<file path="config.mk">
export PLATFORM = asap7
export DESIGN_NAME = forward_east_buf
export DESIGN_NICKNAME = d
export VERILOG_FILES = /design/src/rtl/router_pkg.sv /design/src/rtl/sync_fifo.sv /design/src/rtl/forward_east_buf.sv
export SDC_FILE = /design/constraint.sdc
export NUM_CORES = 1
export LEC_CHECK = 0
export ABC_AREA = 1
export BUFFER_PORTS_ARGS = -buffer_cell BUFx3_ASAP7_75t_R
export CAP_MARGIN = 20
export CORE_UTILIZATION = 45
export CORNER = WC
export CTS_CLUSTER_DIAMETER = 20
export CTS_CLUSTER_SIZE = 40
export DETAILED_ROUTE_END_ITERATION = 6
export GPL_TIMING_DRIVEN = 0
export PLACE_DENSITY_LB_ADDON = 0.15
export SLEW_MARGIN = 20
export SYNTH_ARGS = -nofsm -noshare
export SYNTH_HDL_FRONTEND = slang
export SYNTH_SLANG_ARGS = --single-unit
export TNS_END_PERCENT = 20
</file>
<file path="constraint.sdc">
# times in ps, capacitances in fF
create_clock -name clk -period 560 [get_ports clk]
set_clock_uncertainty 5 [all_clocks]
set_input_delay 112 -clock clk [delete_from_list [all_inputs] [get_ports clk]]
set_output_delay 112 -clock clk [all_outputs]
set_load 2 [all_outputs]
</file>
<file path="src/rtl/router_pkg.sv">
// Shared definitions for the mesh router forwarding stages (east and west paths).
// Packets carry a signed horizontal hop offset dx in the top nibble.
package router_pkg;

    localparam int PKT_W  = 16;
    localparam int DX_MSB = 15;
    localparam int DX_LSB = 12;

    typedef logic signed [DX_MSB-DX_LSB:0] dx_t;

    function automatic dx_t get_dx(input logic [PKT_W-1:0] pkt);
        return dx_t'(pkt[DX_MSB:DX_LSB]);
    endfunction

    function automatic logic [PKT_W-1:0] set_dx(input logic [PKT_W-1:0] pkt, input dx_t dx);
        logic [PKT_W-1:0] res;
        res                = pkt;
        res[DX_MSB:DX_LSB] = dx;
        return res;
    endfunction

endpackage

</file>
<file path="src/rtl/sync_fifo.sv">
// Single-clock FIFO with registered storage and occupancy count.
// Pointers wrap naturally because DEPTH is a power of two.
module sync_fifo #(
    parameter int WIDTH = 16,
    parameter int DEPTH = 4
) (
    input  logic                     clk,
    input  logic                     rst,
    input  logic                     push,
    input  logic                     pop,
    input  logic [WIDTH-1:0]         din,
    output logic [WIDTH-1:0]         dout,
    output logic                     empty,
    output logic                     full,
    output logic [$clog2(DEPTH):0]   count
);

    localparam int AW = $clog2(DEPTH);
    localparam logic [AW:0] FULL_CNT = (AW+1)'(DEPTH);

    logic [WIDTH-1:0] mem [DEPTH];
    logic [AW-1:0]    wr_ptr;
    logic [AW-1:0]    rd_ptr;
    logic             do_push;
    logic             do_pop;

    assign empty   = (count == '0);
    assign full    = (count == FULL_CNT);
    assign do_push = push && !full;
    assign do_pop  = pop && !empty;
    assign dout    = mem[rd_ptr];

    // Storage is cleared on reset so the head reads as zero until the first push.
    always_ff @(posedge clk) begin
        if (rst) begin
            wr_ptr <= '0;
            rd_ptr <= '0;
            count  <= '0;
            for (int i = 0; i < DEPTH; i++) begin
                mem[i] <= '0;
            end
        end else begin
            if (do_push) begin
                mem[wr_ptr] <= din;
                wr_ptr      <= wr_ptr + 1'b1;
            end
            if (do_pop) begin
                rd_ptr <= rd_ptr + 1'b1;
            end
            case ({do_push, do_pop})
                2'b10:   count <= count + 1'b1;
                2'b01:   count <= count - 1'b1;
                default: count <= count;
            endcase
        end
    end

endmodule

</file>
<file path="src/rtl/forward_east_buf.sv">
// East-bound forwarding stage: positive dx goes east (decremented), zero dx goes to the
// local hand-off register, negative dx is dropped and counted.
module forward_east_buf
    import router_pkg::dx_t;
    import router_pkg::get_dx;
    import router_pkg::set_dx;
#(
    parameter int DEPTH = 4,
    parameter int PKT_W = 16
) (
    input  logic                    clk,
    input  logic                    rst,
    input  logic [PKT_W-1:0]        packet_in,
    input  logic                    valid_in,
    output logic                    ready_in,
    output logic [PKT_W-1:0]        packet_east,
    output logic                    valid_east,
    input  logic                    ready_east,
    output logic [PKT_W-1:0]        packet_local,
    output logic                    valid_local,
    input  logic                    ready_local,
    output logic [$clog2(DEPTH):0]  east_count,
    output logic                    err_dx,
    output logic [7:0]              err_count
);

    dx_t            dx;
    logic           accept;
    logic           dx_pos;
    logic           dx_zero;
    logic           dx_neg;
    logic           fifo_empty;
    logic           fifo_full;
    logic [PKT_W-1:0] east_pkt;

    assign dx      = get_dx(packet_in);
    assign dx_neg  = dx[$bits(dx_t)-1];
    assign dx_zero = (dx == '0);
    assign dx_pos  = !dx_neg && !dx_zero;

    // Input stalls on any full path, independent of dx, so ready never depends on packet_in.
    assign ready_in = !fifo_full && !valid_local;
    assign accept   = valid_in && ready_in;

    // dx >= 1 here, so dx-1 lies in 0..6 and cannot wrap.
    assign east_pkt   = set_dx(packet_in, dx_t'(dx - dx_t'(1)));
    assign valid_east = !fifo_empty;

    sync_fifo #(
        .WIDTH (PKT_W),
        .DEPTH (DEPTH)
    ) u_east_fifo (
        .clk   (clk),
        .rst   (rst),
        .push  (accept && dx_pos),
        .pop   (ready_east),
        .din   (east_pkt),
        .dout  (packet_east),
        .empty (fifo_empty),
        .full  (fifo_full),
        .count (east_count)
    );

    // Load and pop cannot coincide: ready_in is low while the register is occupied.
    always_ff @(posedge clk) begin
        if (rst) begin
            valid_local  <= 1'b0;
            packet_local <= '0;
        end else if (accept && dx_zero) begin
            valid_local  <= 1'b1;
            packet_local <= packet_in;
        end else if (valid_local && ready_local) begin
            valid_local  <= 1'b0;
        end
    end

    always_ff @(posedge clk) begin
        if (rst) begin
            err_dx    <= 1'b0;
            err_count <= '0;
        end else begin
            err_dx <= accept && dx_neg;
            if (accept && dx_neg && (err_count != 8'hFF)) begin
                err_count <= err_count + 8'd1;
            end
        end
    end

endmodule

</file>
### Yosys cells after proc, flatten, opt, wreduce, memory -nomap -nowiden

Memory sizes are Yosys's and may differ from the RTL's. A register that Yosys moved wholly into a read port is not among the register bits.
Cells that the tools add are included.
W data, S select, Z words.

* bits in registers: 33
* bits in writable memories: 64
* input bits: 21
* output and inout port bits: 47
* logic and storage cells: 51
* memories kept: 1

* add/sub/neg operators: 6
* eq/ne operators: 4
* mux-type cells: 13
* reduce and logical (&&, ||, !) cells: 20

Memory list
* u_east_fifo.mem: words 4, width 16, read ports 1, clocked after memory_dff 1, wr ports 4, line sync_fifo.sv:21 `logic [WIDTH-1:0] mem [DEPTH];`

Operators by type and width (count)
* $mux W16: 1
* $reduce_or A16 Y1: 1
* $logic_and A1 B1 Y1: 10
* $add A8 B1 Y8 const B: 1
* $mux W1: 8
* $ne A8 B8 Y1 const B: 1
* $mux W2: 3
* $pmux W3 S2: 1
* $logic_not A1 Y1: 5
* $add A2 B1 Y2 const B: 2
* $logic_not A4 Y1: 1
* $reduce_bool A2 Y1: 2
* $sub A4 B2 Y4 const B: 1
* $add A3 B1 Y3 const B: 1
* $eq A3 B3 Y1 const B: 1
* $logic_not A3 Y1: 1
* $sub A3 B1 Y3 const B: 1
* $eq A2 B1 Y1 const B: 1
* $eq A2 B2 Y1 const B: 1

### Depth between registers and ports, before layout

Gate-level depths: netlist of the first run.

* depth after elaboration: 11
* depth in mapped cells: 9
* mapped depth without buffers: 9

### Hierarchy

Synthesis of the first run repeated with hierarchy kept, for this count alone.

* cells, all modules: 589
* area total of the unflattened synthesis: 71.136 sq um

Modules (own cells, without submodules)
* sync_fifo: times used 1, cells an instance 422, area each 49.674 sq um, seq. area each 21.287 sq um
* forward_east_buf: times used 1, cells an instance 167, area each 21.462 sq um, seq. area each 7.582 sq um

### Worst setup path before layout of the first run

No wires, ideal clock.

* path kind: input-to-reg
* start point: in packet_in[12]
* end point: mem u_east_fifo.mem[3][13]
* arrival: 407.8 ps
* setup slack: 117.2 ps
* stages: 9
* path buffers: 2
* cell sequence: BUFx6f NOR2x2 AOI21x1 NAND2x2 NOR2x2 BUFx12f OAI21x1 AND2x2 AOI21x1

RTL lines
* start, declared: line forward_east_buf.sv:13 `input logic [PKT_W-1:0] packet_in,`
* end, declared: line sync_fifo.sv:21

==> results of run 1 <==
==> worst max-delay path, cell delays in order, from the launching register on <==
cell and delay (ps):
DFFHQNx1 107, BUFx3 50, BUFx3 44, AO21x1 39
AO21x1 36, NAND2x1 19, BUFx3 31
==> metal layers <==
| metal | vias to the layer above | track usage | wire length, um |
|---|---|---|---|
| M4 | 57 | 0.0244 | 100 |
| M7 | - | 0 | 0 |
| M3 | 214 | 0.167 | 634 |
| M6 | 0 | 0 | 0 |
| M1 | 1913 | - | - |
| M2 | 2474 | 0.190 | 536 |
| M5 | 0 | 0.0296 | 53 |
==> registers in the layout (all words and copies together) (netlist names), named ones only <==
| name | cells |
|---|---|
| u_east_fifo.count | 3 |
| err_dx | 1 |
| err_count | 8 |
| u_east_fifo.mem | 60 |
| u_east_fifo.wr_ptr | 2 |
| packet_local | 16 |
| u_east_fifo.rd_ptr | 2 |
| valid_local | 1 |
==> stage by stage <==
stage                     power (uW)  utilization  worst slack, ps  instance area (sq um)  hold slack, ps
after CTS                        440        0.527             7.04                   78.2            17.3
after global routing             452        0.527            0.224                   78.2            12.6
final                            438        0.527             19.1                   78.2            20.7
after detailed placement         324        0.510             79.5                   75.6            70.2
after global placement           323        0.510             78.6                   75.6            69.7
after floorplan                  283            -              117                   67.4            67.7
==> cell usage in the layout (no fill, tap or decap), types with 5 or more instances in the layout <==
cell type,instances
DFFHQNx1,95
AND3x1,7
AND2x2,5
BUFx2,34
OR3x1,10
AO21x1,101
BUFx4,9
XOR2x2,8
NAND2x2,7
INVx1,100
NOR2x1,54
NAND2x1,69
AOI21x1,11
OAI21x1,31
OA211x2,12
BUFx3,68
OA21x2,7
==> cell type report <==
type | count | area share
plain buffers | 39 | 0.0403
clock buffers | 13 | 0.0282
clock inverters | 3 | 0.00373
inverters | 104 | 0.0591
multi-input cells | 330 | 0.408
flip-flops and latches | 95 | 0.354
well taps | 90 | 0.0336
tie cells | 1 | 0.000559
repair buffers | 65 | 0.0727
==> what timing repair did <==
| action | CTS | global route |
|---|---|---|
| setup endpoints to repair | 10 | 10 |
| setup buffers | 1 | 0 |
| gates resized for setup | 0 | 2 |
==> report_power, final <==
| part | total (uW) | switching (uW) | internal, uW |
|---|---|---|---|
| Combinational | 138 | 74.7 | 62.5 |
| Sequential | 179 | 7.82 | 171 |
| Clock | 121 | 55.9 | 65.0 |
==> worst paths after layout <==
kind,cells after the start,to,slack (ps)
max,6,packet_east[7],19
min,2,u_east_fifo.mem[2][12],21
max reg2reg,8,u_east_fifo.mem[3][13],73
min reg2reg,1,u_east_fifo.mem[3][4],70
==> cells by family after synthesis <==
group,after synthesis,synth area share
AO/OA/AOI/OAI,163,0.238
XOR/XNOR,8,0.0190
buffers and inverters,143,0.115
flip-flops,95,0.411
other,1,0.000649
AND/OR/NAND/NOR,159,0.216
==> flow_summary.toml, run 1 <==
[status]
outcome = "completed"

[run]
maxCapViolations = 0

[clock_network]
h-tree-depth = 3
cts_tree = "done"
worstSkewPairLatency_ps = 97
root_buffer = "BUFx4"
cts.sinks = 95
clock_path_buffers = 2
clk_pin_slew_ps = 43
holdBufCountCts = 0
cts_buffers = 9

[yosys]
ys_top_cells_by_count = "AO21x1, INVx1, DFFHQNx1"
synthArstFlopShare = 0
netlist_area_sq_um = 67.4
post_synth.cell_area_avg_sq_um = 0.118
syn_inst = 569
syn-num-nets = 590
synth.distinct_cells = 26
ys.flop_type = "DFFHQNx1"
yosysSeqAreaShare = 0.411
yosys_warnings = 1
yosys.area.top_type_share = 0.411
synth_area_leaders = "DFFHQNx1, AO21x1, NAND2x1"
synth.largest_area_cell = "DFFHQNx1"
ys_ff_latch = 95

[sta]
rsz0062_at_grt = "false"
slew_headroom = 0.435
worst_pin_slew_ps = 181
fin_crit_sh = 0.966
hold_viol_final = 0
post-route-min-period_ps = 541
setup_viol_count_final = 0
finalMaxSlewViolations = 0
fmax_ghz = 1.85
fin_tns_setup_ps = 0

[floorplanning]
boundaryPins = 68
initial_utilization = 0.454
placementRows = 45
die_w_um = 14.2
core_area_sq_um = 148
fp.dieH_um = 14.2
die_area_sq_um = 203

[placed_design]
placedCellCount = 723
io_buffers = 64
gp_congestion = 0.552
dp_hpwl_mm = 1.01

[routing]
wl_per_cell_um = 1.79
ant_nets = 0
drc = 0
vias = 4658
first_pass_iters = 4
via_per_inst = 6.29
wirelength_mm = 1.32
drt_iter0_drc = 91

[global_route]
overflow = 0
grt_pass1_vias = 4435
grt_max_degree = 17
grt_pass1_wl_mm = 2.11
grt_use_total = 0.0843

[worst_hold_path]
min_from = "packet_in[12]"
min_path_type = "input port to flip-flop"

[final_layout]
drive_gt1_frac = 0.258
nFillCells = 854
fin_cells = 740
multi_input_area_sq_um = 31.9
layout.nets = 666
area_delta_synth_final_pct = 16.1
antenna_cells = 0
seq_area_sq_um = 27.7

[power_and_ir_drop]
power.static_leakage_uw = 1.07
p_per_area_nw_per_um2 = 5590
ir_drop_v = 0.00183

[worst_setup_path]
crit_type = "flip-flop to primary output"
cp.required_ps = 443
r2r_start = "u_east_fifo.count[0]"
crit_arrival_ps = 424
cp-start-kind = "flip-flop"
path_max_fanout = 10
worst_setup_path_end_kind = "primary output"
Power figures use the tool's default switching activity.
==> run 2, diff against run 1 <==
--- a/config.mk
+++ b/config.mk
@@ -8,9 +8,9 @@
 export ABC_AREA = 1
 export BUFFER_PORTS_ARGS = -buffer_cell BUFx3_ASAP7_75t_R
 export CAP_MARGIN = 20
+export CORE_MARGIN = 1.2
 export CORE_UTILIZATION = 45
 export CORNER = WC
-export CTS_CLUSTER_DIAMETER = 20
 export CTS_CLUSTER_SIZE = 40
 export DETAILED_ROUTE_END_ITERATION = 6
 export GPL_TIMING_DRIVEN = 0
==> constraint.sdc (replaced) <==
# times in ps, capacitances in fF
create_clock -name clk -period 575 [get_ports clk]
set_clock_uncertainty 5 [all_clocks]
set_input_delay 115 -clock clk [delete_from_list [all_inputs] [get_ports clk]]
set_output_delay 115 -clock clk [all_outputs]
set_load 2 [all_outputs]
==> run 2 against run 1 <==
Against the previous run: critical path depth stayed put; register-to-register slack improved by 19 ps; utilization is 1.6 points higher; clock power rose by 8%; cell area is 0.37% higher; global-route usage is 0.74 points lower; largest power group unchanged; non-clock buffer count unchanged.
==> flow_summary.toml, run 2 (synthesis results as in run 1) <==
[worst_setup_path]
path_common_cell = "AO21x1"
max_stage_delay_ps = 102
path_buf_inv = 3
path_delay_family = "buffers and inverters"
crit_type = "flip-flop to primary output"
path_max_fanout = 10
r2r_slack_ps = 92
worst_setup_path_end_kind = "primary output"
cp-start-kind = "flip-flop"
crit_arrival_ps = 433
slowest_stage = "DFFHQNx1"
cp.required_ps = 455
path_cells = "INVx1 > BUFx2 > AO21x1 > AO21x1 > NAND2x1 > BUFx3"

[routing]
vias = 4512
via_per_inst = 6.11
ant_nets = 0
wirelength_mm = 1.30
first_pass_iters = 2
wl_per_cell_um = 1.76
drt_iter0_drc = 51
drc = 0

[sta]
fmax_ghz = 1.81
slew_headroom = 0.439
setup_viol_count_final = 0
fin_crit_sh = 0.961
worst_pin_slew_ps = 180
finalMaxSlewViolations = 0
fin_tns_setup_ps = 0
hold_viol_final = 0
rsz0062_at_grt = "false"
post-route-min-period_ps = 553

[placed_design]
dp_hpwl_mm = 1.00
dpl_cell_area_sq_um = 75.5
io_buffers = 64
gp_congestion = 0.526

[final_layout]
area_delta_synth_final_pct = 16.5
finish.utilization = 0.544
layout.nets = 666
drive_gt1_frac = 0.257
top_register = "u_east_fifo.mem"
reg_top3 = "u_east_fifo.mem (60), packet_local (16), err_count (8)"
antenna_cells = 0
final_area_sq_um = 78.5
layout_common_cells = "INVx1, AO21x1, DFFHQNx1, NAND2x1, BUFx3"
nFillCells = 827
largest_register_ff_count = 60

[floorplanning]
initial_utilization = 0.467
core_area_sq_um = 144
die_area_sq_um = 214
boundaryPins = 68
placementRows = 44
fp.dieH_um = 14.6
die_w_um = 14.6

[global_route]
overflow = 0
grt_use_total = 0.0769
grt_pass1_wl_mm = 2.08
grt_max_degree = 16
grt_pass1_vias = 4296

[clock_network]
cts.sinks = 95
cts_tree = "done"
root_buffer = "BUFx4"
clk_pin_slew_ps = 42
worstSkewPairLatency_ps = 96
h-tree-depth = 3
clock_path_buffers = 2
cts_resized = 0
holdBufCountCts = 0
cts_buffers = 9

[power_and_ir_drop]
p_per_area_nw_per_um2 = 5590
ir_drop_v = 0.00150
power.static_leakage_uw = 1.08

[status]
outcome = "completed"

[worst_hold_path]
min_path_type = "input port to flip-flop"

[run]
maxCapViolations = 0
-- run 2: area by class of cell --
cell class              instances  area, sq um  share of cell area
multi-input cells             330         31.9               0.406
flip-flops and latches         95         27.7               0.353
repair buffers                 65         5.69              0.0724
inverters                     104         4.61              0.0587
plain buffers                  39         3.13              0.0399
clock buffers                  16         2.87              0.0366
well taps                      88         2.57              0.0327
tie cells                       1       0.0437            0.000557
-- run 2: worst paths after layout --
path | endpoint | cells past startpoint | start
min | u_east_fifo.mem[2][12] | 2 | packet_in[12]
min reg2reg | u_east_fifo.mem[3][12] | 1 | u_east_fifo.mem[3][12]
max reg2reg | u_east_fifo.mem[3][13] | 8 | u_east_fifo.count[0]
max | packet_east[5] | 6 | flip-flop
-- run 2: per-stage QoR --
step	hold slack, ps	setup slack, ps	cells	total power, uW
finish	25.2	22.3	738	439
floorplan	67.7	129	569	276
detailed placement	70.6	90.0	721	316
CTS	21.6	26.3	738	442
global route	16.2	8.14	738	453
global placement	69.8	90.7	721	315
-- run 2: what timing repair did --
action,4_1_cts,5_1_grt
endpoints found under the setup margin,10,0
setup buffers,1,0
hold endpoints to repair,0,0
-- run 2: power breakdown --
| group | total [uW] | switching, uW | internal [uW] |
|---|---|---|---|
| clock network | 131 | 51.9 | 79.2 |
| logic | 134 | 72.1 | 60.7 |
| registers | 174 | 7.57 | 166 |
-- run 2: worst reg2reg max path, stage delays in order (launching register included) --
cell	delay (ps)
DFFHQNx1	114
NAND2x2	36
OAI21x1	28
NOR2x2	44
AND2x2	51
NAND2x1	17
NAND2x1	84
INVx3	58
AOI21x1	25
-- run 2: metal layers --
| metal | part of all wire | GRT usage | wire length [um] |
|---|---|---|---|
| M2 | 0.43 | 0.176 | 555 |
| M7 | 0 | 0 | 0 |
| M3 | 0.46 | 0.148 | 602 |
| M6 | 0 | 0 | 0 |
| M5 | 0.036 | 0.0269 | 47 |
| M4 | 0.072 | 0.0247 | 93 |
